### src/rtl/boreal_vns_scheduler.sv
// Round-robin scheduler sharing one tVNS burst stimulator between N_REQ requesters,
// with interlock gating, intensity clamp, start-timeout fault, refractory gap and request timeouts.
module boreal_vns_scheduler #(
    parameter int unsigned N_REQ          = 3,
    parameter int unsigned REFRACT_CYCLES = 100_000_000,
    parameter int unsigned START_TIMEOUT  = 16,
    parameter int unsigned REQ_TIMEOUT    = 50_000_000
) (
    input  logic                 i_clk,
    input  logic                 i_rst,
    input  logic [N_REQ-1:0]     i_req,
    input  logic [8*N_REQ-1:0]   i_req_intensity,
    input  logic [7:0]           i_max_intensity,
    input  logic                 i_stim_busy,
    input  logic                 i_safety_active,
    input  logic                 i_ad_guard_active,
    input  logic                 i_fault_clr,
    output logic [N_REQ-1:0]     o_req_ack,
    output logic [N_REQ-1:0]     o_req_reject,
    output logic                 o_trigger_out,
    output logic [7:0]           o_intensity_out,
    output logic                 o_sched_busy,
    output logic                 o_start_fault,
    output logic [15:0]          o_burst_count
);

    localparam int unsigned PTR_W = (N_REQ > 1) ? $clog2(N_REQ) : 1;
    localparam int unsigned IDX_W = PTR_W + 1;

    typedef enum logic [1:0] {
        StIdle,
        StWaitStart,
        StBusy,
        StRefract
    } state_e;

    state_e              r_state;
    state_e              w_state_next;
    logic [31:0]         r_cnt;
    logic [31:0]         w_cnt_next;
    logic [PTR_W-1:0]    r_rr;
    logic [31:0]         r_wait [N_REQ];
    logic [N_REQ-1:0]    r_ack;
    logic [N_REQ-1:0]    r_reject;
    logic                r_trigger;
    logic [7:0]          r_intensity;
    logic                r_busy;
    logic                r_fault;
    logic [15:0]         r_burst_count;

    logic                w_inhibit;
    logic                w_found;
    logic [PTR_W-1:0]    w_winner;
    logic [IDX_W-1:0]    w_idx;
    logic                w_grant;
    logic                w_fault_set;
    logic                w_burst_inc;
    logic [N_REQ-1:0]    w_ack_vec;
    logic [7:0]          w_sel_int;
    logic [7:0]          w_clamped;
    logic [PTR_W-1:0]    w_rr_next;

    assign w_inhibit = i_safety_active | i_ad_guard_active;

    // First pending request at or after the round-robin pointer, wrapping.
    always_comb begin
        w_found  = 1'b0;
        w_winner = '0;
        w_idx    = '0;
        for (int unsigned k = 0; k < N_REQ; k++) begin
            w_idx = {1'b0, r_rr} + IDX_W'(k);
            if (w_idx >= IDX_W'(N_REQ)) begin
                w_idx = w_idx - IDX_W'(N_REQ);
            end
            if (!w_found && i_req[w_idx[PTR_W-1:0]]) begin
                w_found  = 1'b1;
                w_winner = w_idx[PTR_W-1:0];
            end
        end
    end

    assign w_sel_int = i_req_intensity[{w_winner, 3'b000} +: 8];
    assign w_clamped = (w_sel_int > i_max_intensity) ? i_max_intensity : w_sel_int;
    assign w_ack_vec = w_grant ? ({{(N_REQ-1){1'b0}}, 1'b1} << w_winner) : '0;
    assign w_rr_next = (w_winner == PTR_W'(N_REQ - 1)) ? '0 : w_winner + 1'b1;

    always_comb begin
        w_state_next = r_state;
        w_cnt_next   = r_cnt;
        w_grant      = 1'b0;
        w_fault_set  = 1'b0;
        w_burst_inc  = 1'b0;
        unique case (r_state)
            StIdle: begin
                if (w_found && !w_inhibit) begin
                    w_grant      = 1'b1;
                    w_state_next = StWaitStart;
                    w_cnt_next   = '0;
                end
            end
            StWaitStart: begin
                if (i_stim_busy) begin
                    w_state_next = StBusy;
                    w_burst_inc  = 1'b1;
                end else if (r_cnt == START_TIMEOUT - 1) begin
                    w_fault_set  = 1'b1;
                    w_state_next = StRefract;
                    w_cnt_next   = '0;
                end else begin
                    w_cnt_next = r_cnt + 32'd1;
                end
            end
            StBusy: begin
                // Inhibits are ignored here: the stimulator owns the mid-burst cut-off.
                if (!i_stim_busy) begin
                    w_state_next = StRefract;
                    w_cnt_next   = '0;
                end
            end
            StRefract: begin
                if (r_cnt == REFRACT_CYCLES - 1) begin
                    w_state_next = StIdle;
                end else begin
                    w_cnt_next = r_cnt + 32'd1;
                end
            end
            default: w_state_next = StIdle;
        endcase
    end

    always_ff @(posedge i_clk or posedge i_rst) begin
        if (i_rst) begin
            r_state       <= StIdle;
            r_cnt         <= '0;
            r_rr          <= '0;
            r_ack         <= '0;
            r_trigger     <= 1'b0;
            r_intensity   <= '0;
            r_busy        <= 1'b0;
            r_fault       <= 1'b0;
            r_burst_count <= '0;
        end else begin
            r_state   <= w_state_next;
            r_cnt     <= w_cnt_next;
            r_ack     <= w_ack_vec;
            r_trigger <= w_grant;
            r_busy    <= (w_state_next != StIdle);
            if (w_grant) begin
                r_rr        <= w_rr_next;
                r_intensity <= w_clamped;
            end
            if (w_fault_set) begin
                r_fault <= 1'b1;
            end else if (i_fault_clr) begin
                r_fault <= 1'b0;
            end
            if (w_burst_inc && (r_burst_count != 16'hFFFF)) begin
                r_burst_count <= r_burst_count + 16'd1;
            end
        end
    end

    // Per-requester wait counters; a same-cycle ack suppresses the reject.
    always_ff @(posedge i_clk or posedge i_rst) begin
        if (i_rst) begin
            r_reject <= '0;
            for (int unsigned i = 0; i < N_REQ; i++) begin
                r_wait[i] <= '0;
            end
        end else begin
            for (int unsigned i = 0; i < N_REQ; i++) begin
                r_reject[i] <= i_req[i] && !w_ack_vec[i] && (r_wait[i] == REQ_TIMEOUT - 1);
                if (!i_req[i] || w_ack_vec[i] || (r_wait[i] == REQ_TIMEOUT - 1)) begin
                    r_wait[i] <= '0;
                end else begin
                    r_wait[i] <= r_wait[i] + 32'd1;
                end
            end
        end
    end

    assign o_req_ack       = r_ack;
    assign o_req_reject    = r_reject;
    assign o_trigger_out   = r_trigger;
    assign o_intensity_out = r_intensity;
    assign o_sched_busy    = r_busy;
    assign o_start_fault   = r_fault;
    assign o_burst_count   = r_burst_count;

endmodule

### config.mk
export PLATFORM = asap7
export DESIGN_NAME = boreal_vns_scheduler
export DESIGN_NICKNAME = d
export VERILOG_FILES = /design/src/rtl/boreal_vns_scheduler.sv
export SDC_FILE = /design/constraint.sdc
export NUM_CORES = 1
export LEC_CHECK = 0
export CAP_MARGIN = 40
export CORE_MARGIN = 0.75
export CORE_UTILIZATION = 68
export CORNER = WC
export CTS_CLUSTER_DIAMETER = 10
export DETAILED_ROUTE_END_ITERATION = 16
export DONT_BUFFER_PORTS = 1
export GPL_TIMING_DRIVEN = 0
export HOLD_SLACK_MARGIN = 6.0
export PLACE_DENSITY = 0.9
export SLEW_MARGIN = 30
export SYNTH_ARGS = -nofsm -noshare
export SYNTH_HDL_FRONTEND = slang
export SYNTH_SLANG_ARGS = --single-unit
export TNS_END_PERCENT = 20
### constraint.sdc
# times in ps, capacitances in fF
create_clock -name i_clk -period 1190 [get_ports i_clk]
set_input_delay 59.5 -clock i_clk [delete_from_list [all_inputs] [get_ports i_clk]]
set_output_delay 59.5 -clock i_clk [all_outputs]
set_load 0.5 [all_outputs]
==> impl_metrics.ini <==
[die]
ports = 74
floorplan.die_area_um2 = 228
core.rowCount = 50
die_y_um = 15.1
die_x_um = 15.1
fp.coreArea_um2 = 183
initial_utilization_pct = 68.6

[critical_path]
crit-reg2reg-capture = r_wait[94]$_DFF_PP0_
critical_path_required_ps = 1281
critical_path.startpoint_type = register
worst-endpoint-arrival_ps = 947
r2r_cells = 9
r2r-start = r_wait[64]$_DFF_PP0_
critPathCaptureType = register
setup.reg_to_reg.worst_slack_ps = 333
cell_type_with_the_highest_occurrence_count_on_the_critical_path = OR5x2_ASAP7_75t_R
worstPathMaxFanout = 7
cp_slowest_stage_delay_ps = 120
worst-setup-path-type = reg -> reg
crit_path_top_delay_cell = DFFASRHQNx1_ASAP7_75t_R
timing.critical_path.cells = OR5x2 > OR5x2 > OR5x2 > OR4x2 > OR5x2 > OR3x1 > OR2x2 > XOR2x2 > AND2x2

[sta]
fmax_mhz = 1170
max_slew_margin_pct = 48.4
period_minus_ws_final_ps = 857
finalClockSkew_ps = 9.36
final-hold-violation-count = 0
timing.final.crit_share_pct = 72.0
slew_viol_final = 0
final_count_of_negative_setup_slack_endpoints = 0
setup_total_negative_slack_ps = 0
worst_slew_pin_slew_ps = 165
grt_setup_unrepaired = no

[job]
drv_cap = 0

[hold_path]
worst_hold_path.endpoint = r_state[1]$_DFF_PP0_
min_delay_path_depth = 3
hold_path.class = in -> reg
hold_path_startpoint = i_stim_busy

[detailed_routing]
totalWireLength_mm = 2.35
ant_nets = 0
via_per_inst = 7.40
drt-pass1-iter-count = 4
drc_errors = 0
dr_total_vias = 8648
first_iter_violations = 209
routed_wire_length_per_instance_um = 2.01

[clock_tree]
post_cts_hold_buffer_count = 32
post_cts.repair.setup_buffers = 0
cts_bufs_inserted = 17
tritoncts_num_sinks = 165
tritoncts = built
worstSkewPairLatency_ps = 126
clkTransAtPathRegs_ps = 23
buffer_depth_of_the_longest_clock_path = 2
cts-htree-levels = 4
clockRootBuffer = BUFx4_ASAP7_75t_R
cts_resized = 0

[logic_synthesis]
synth-seq-area-share_pct = 49.8
avgSynthCellArea_um2 = 0.150
mappedNetlistArea_um2 = 126
postSynth.asyncResetShare_pct = 100
synth_top_cell_by_area = DFFASRHQNx1_ASAP7_75t_R
synth.ff_latch_count = 165
synth_cell_types = 34
syn_warnings = 1
synth_top_area_share_pct = 49.8
yosys-top-cells-area = DFFASRHQNx1_ASAP7_75t_R 50%, AND3x1_ASAP7_75t_R 7.7%, NAND2x1_ASAP7_75t_R 5.2%, OR3x1_ASAP7_75t_R 4.1%, XOR2x2_ASAP7_75t_R 3.7%
dominantRegCellSynth = DFFASRHQNx1_ASAP7_75t_R
post_synth_inst_count = 834

[placement]
portBuffers = 0
dp_hpwl_mm = 1.71
place_congestion = 0.585

[global_route]
global_route_usage_sum_pct = 12.9
grt_max_degree = 30
grt_pass1_wl_mm = 3.80
first_global_vias = 8024
global_route.overflow_total = 0

[cells_and_area]
utilization_pct = 79.3
antennaDiodeCount = 0
finish.net_count = 1098
layout-area-overhead-vs-synth_pct = 15.7
filler_cells_inserted = 811
post_route_cells_drive_above_1_share_pct = 24.2

[power]
power.ir.vdd_worst_mv = 1.09
p_leak_nw = 1490
power.density_nw_per_um2 = 1930

[run_status]
outcome = finished clean
synthesized netlist by cell type, types with 2 or more instances:
cell type                number
DFFASRHQNx1_ASAP7_75t_R     165
AOI221x1_ASAP7_75t_R          5
INVx1_ASAP7_75t_R            76
AND2x2_ASAP7_75t_R           43
AOI22x1_ASAP7_75t_R           8
MAJx2_ASAP7_75t_R             2
NAND2x1_ASAP7_75t_R          74
OA21x2_ASAP7_75t_R            4
AND3x1_ASAP7_75t_R          110
NOR2x1_ASAP7_75t_R           11
AO221x1_ASAP7_75t_R           4
OAI22x1_ASAP7_75t_R           2
OR5x2_ASAP7_75t_R             4
OR4x1_ASAP7_75t_R            27
AND4x1_ASAP7_75t_R           18
XOR2x2_ASAP7_75t_R           29
AOI211x1_ASAP7_75t_R          2
OR2x2_ASAP7_75t_R            38
OAI21x1_ASAP7_75t_R          38
AOI21x1_ASAP7_75t_R           3
AO22x1_ASAP7_75t_R            2
AND5x1_ASAP7_75t_R            7
OA211x2_ASAP7_75t_R          21
BUFx2_ASAP7_75t_R            28
OR5x1_ASAP7_75t_R            12
XNOR2x2_ASAP7_75t_R          11
OR3x1_ASAP7_75t_R            59
AO21x1_ASAP7_75t_R           21
OR2x4_ASAP7_75t_R             5
logic make-up after synthesis:
family,synth area share (%)
and+or+nand+nor,30.0
DFF,49.8
AOI/OAI and AO/OA,10.6
buffers and inverters,4.28
xor gates and xnor gates,5.11
adders and majority gates,0.209
other,0.0349
per-stage QoR:
step	setup WS, ps	cells	area (um2)	total power [W]	hold WS (ps)
final	333	1168	145	0.000281	9.74
after CTS	340	1166	145	0.000280	6.38
after global placement	153	1098	136	0.000163	74.1
after floorplan	339	998	133	0.000156	71.4
after detailed placement	347	1104	137	0.000165	55.2
after global routing	326	1168	145	0.000289	6.07
power by group:
part / internal, W / switching, W / total, W
registers: 0.0000934 / 0.0000103 / 0.000104
logic: 0.0000301 / 0.0000323 / 0.0000635
clock network: 0.0000671 / 0.0000460 / 0.000113
worst max-delay path by stage:
stage | cells after the start | endpoint | slack, ps | startpoint
CTS | 9 | r_wait[94]$_DFF_PP0_ | 340 | r_wait[64]$_DFF_PP0_
floorplan | 1 | o_burst_count[0]$_DFFE_PP0P_ | 339 | i_rst
global route | 9 | r_wait[94]$_DFF_PP0_ | 326 | r_wait[64]$_DFF_PP0_
finish | 9 | r_wait[94]$_DFF_PP0_ | 333 | r_wait[64]$_DFF_PP0_
detailed placement | 9 | r_wait[94]$_DFF_PP0_ | 347 | r_wait[64]$_DFF_PP0_
global placement | 1 | r_wait[14]$_DFF_PP0_ | 153 | i_rst
layer usage:
metal	share of wire (%)	wire, um	GRT usage, %
M5	3.8	90	3.68
M7	0	0	0
M6	0	0	0
M3	51	1200	26.6
M4	14	319	3.75
M2	32	743	29.6
critical path, delay by kind of cell (launching register included):
kind | cells | cell delay (ps)
AND/OR/NAND/NOR | 8 | 648
flip-flops | 1 | 120
XOR/XNOR | 1 | 53
cell usage in the layout (no fill, tap or decap), drive strengths merged, types with 16 or more instances in the layout:
cell / count
OR2: 43
OR3: 59
AND3: 111
TIEHI: 165
AO21: 21
XOR2: 29
AND2: 43
INV: 80
AND4: 18
OAI21: 38
DFFASRHQN: 165
BUF: 94
OR4: 28
OA211: 21
OR5: 16
NAND2: 74
registers in the layout, summed over array words and instances, names as in the netlist, 2 cells and up:
register,count
r_wait,96
r_cnt,32
o_burst_count,16
o_intensity_out,8
o_req_ack,3
o_req_reject,3
r_rr,2
r_state,2
cell type report:
class,count,area (um2),area share [%]
well taps,100,2.92,2.01
inverters,76,3.37,2.32
flip-flops and latches,165,62.5,43.1
repair buffers,40,4.29,2.95
clock buffers,26,4.88,3.36
clock inverters,4,0.379,0.261
plain buffers,28,2.04,1.41
multi-input cells,564,57.5,39.6
tie cells,165,7.22,4.97
Note: power is estimated with default switching activity, not from simulation.
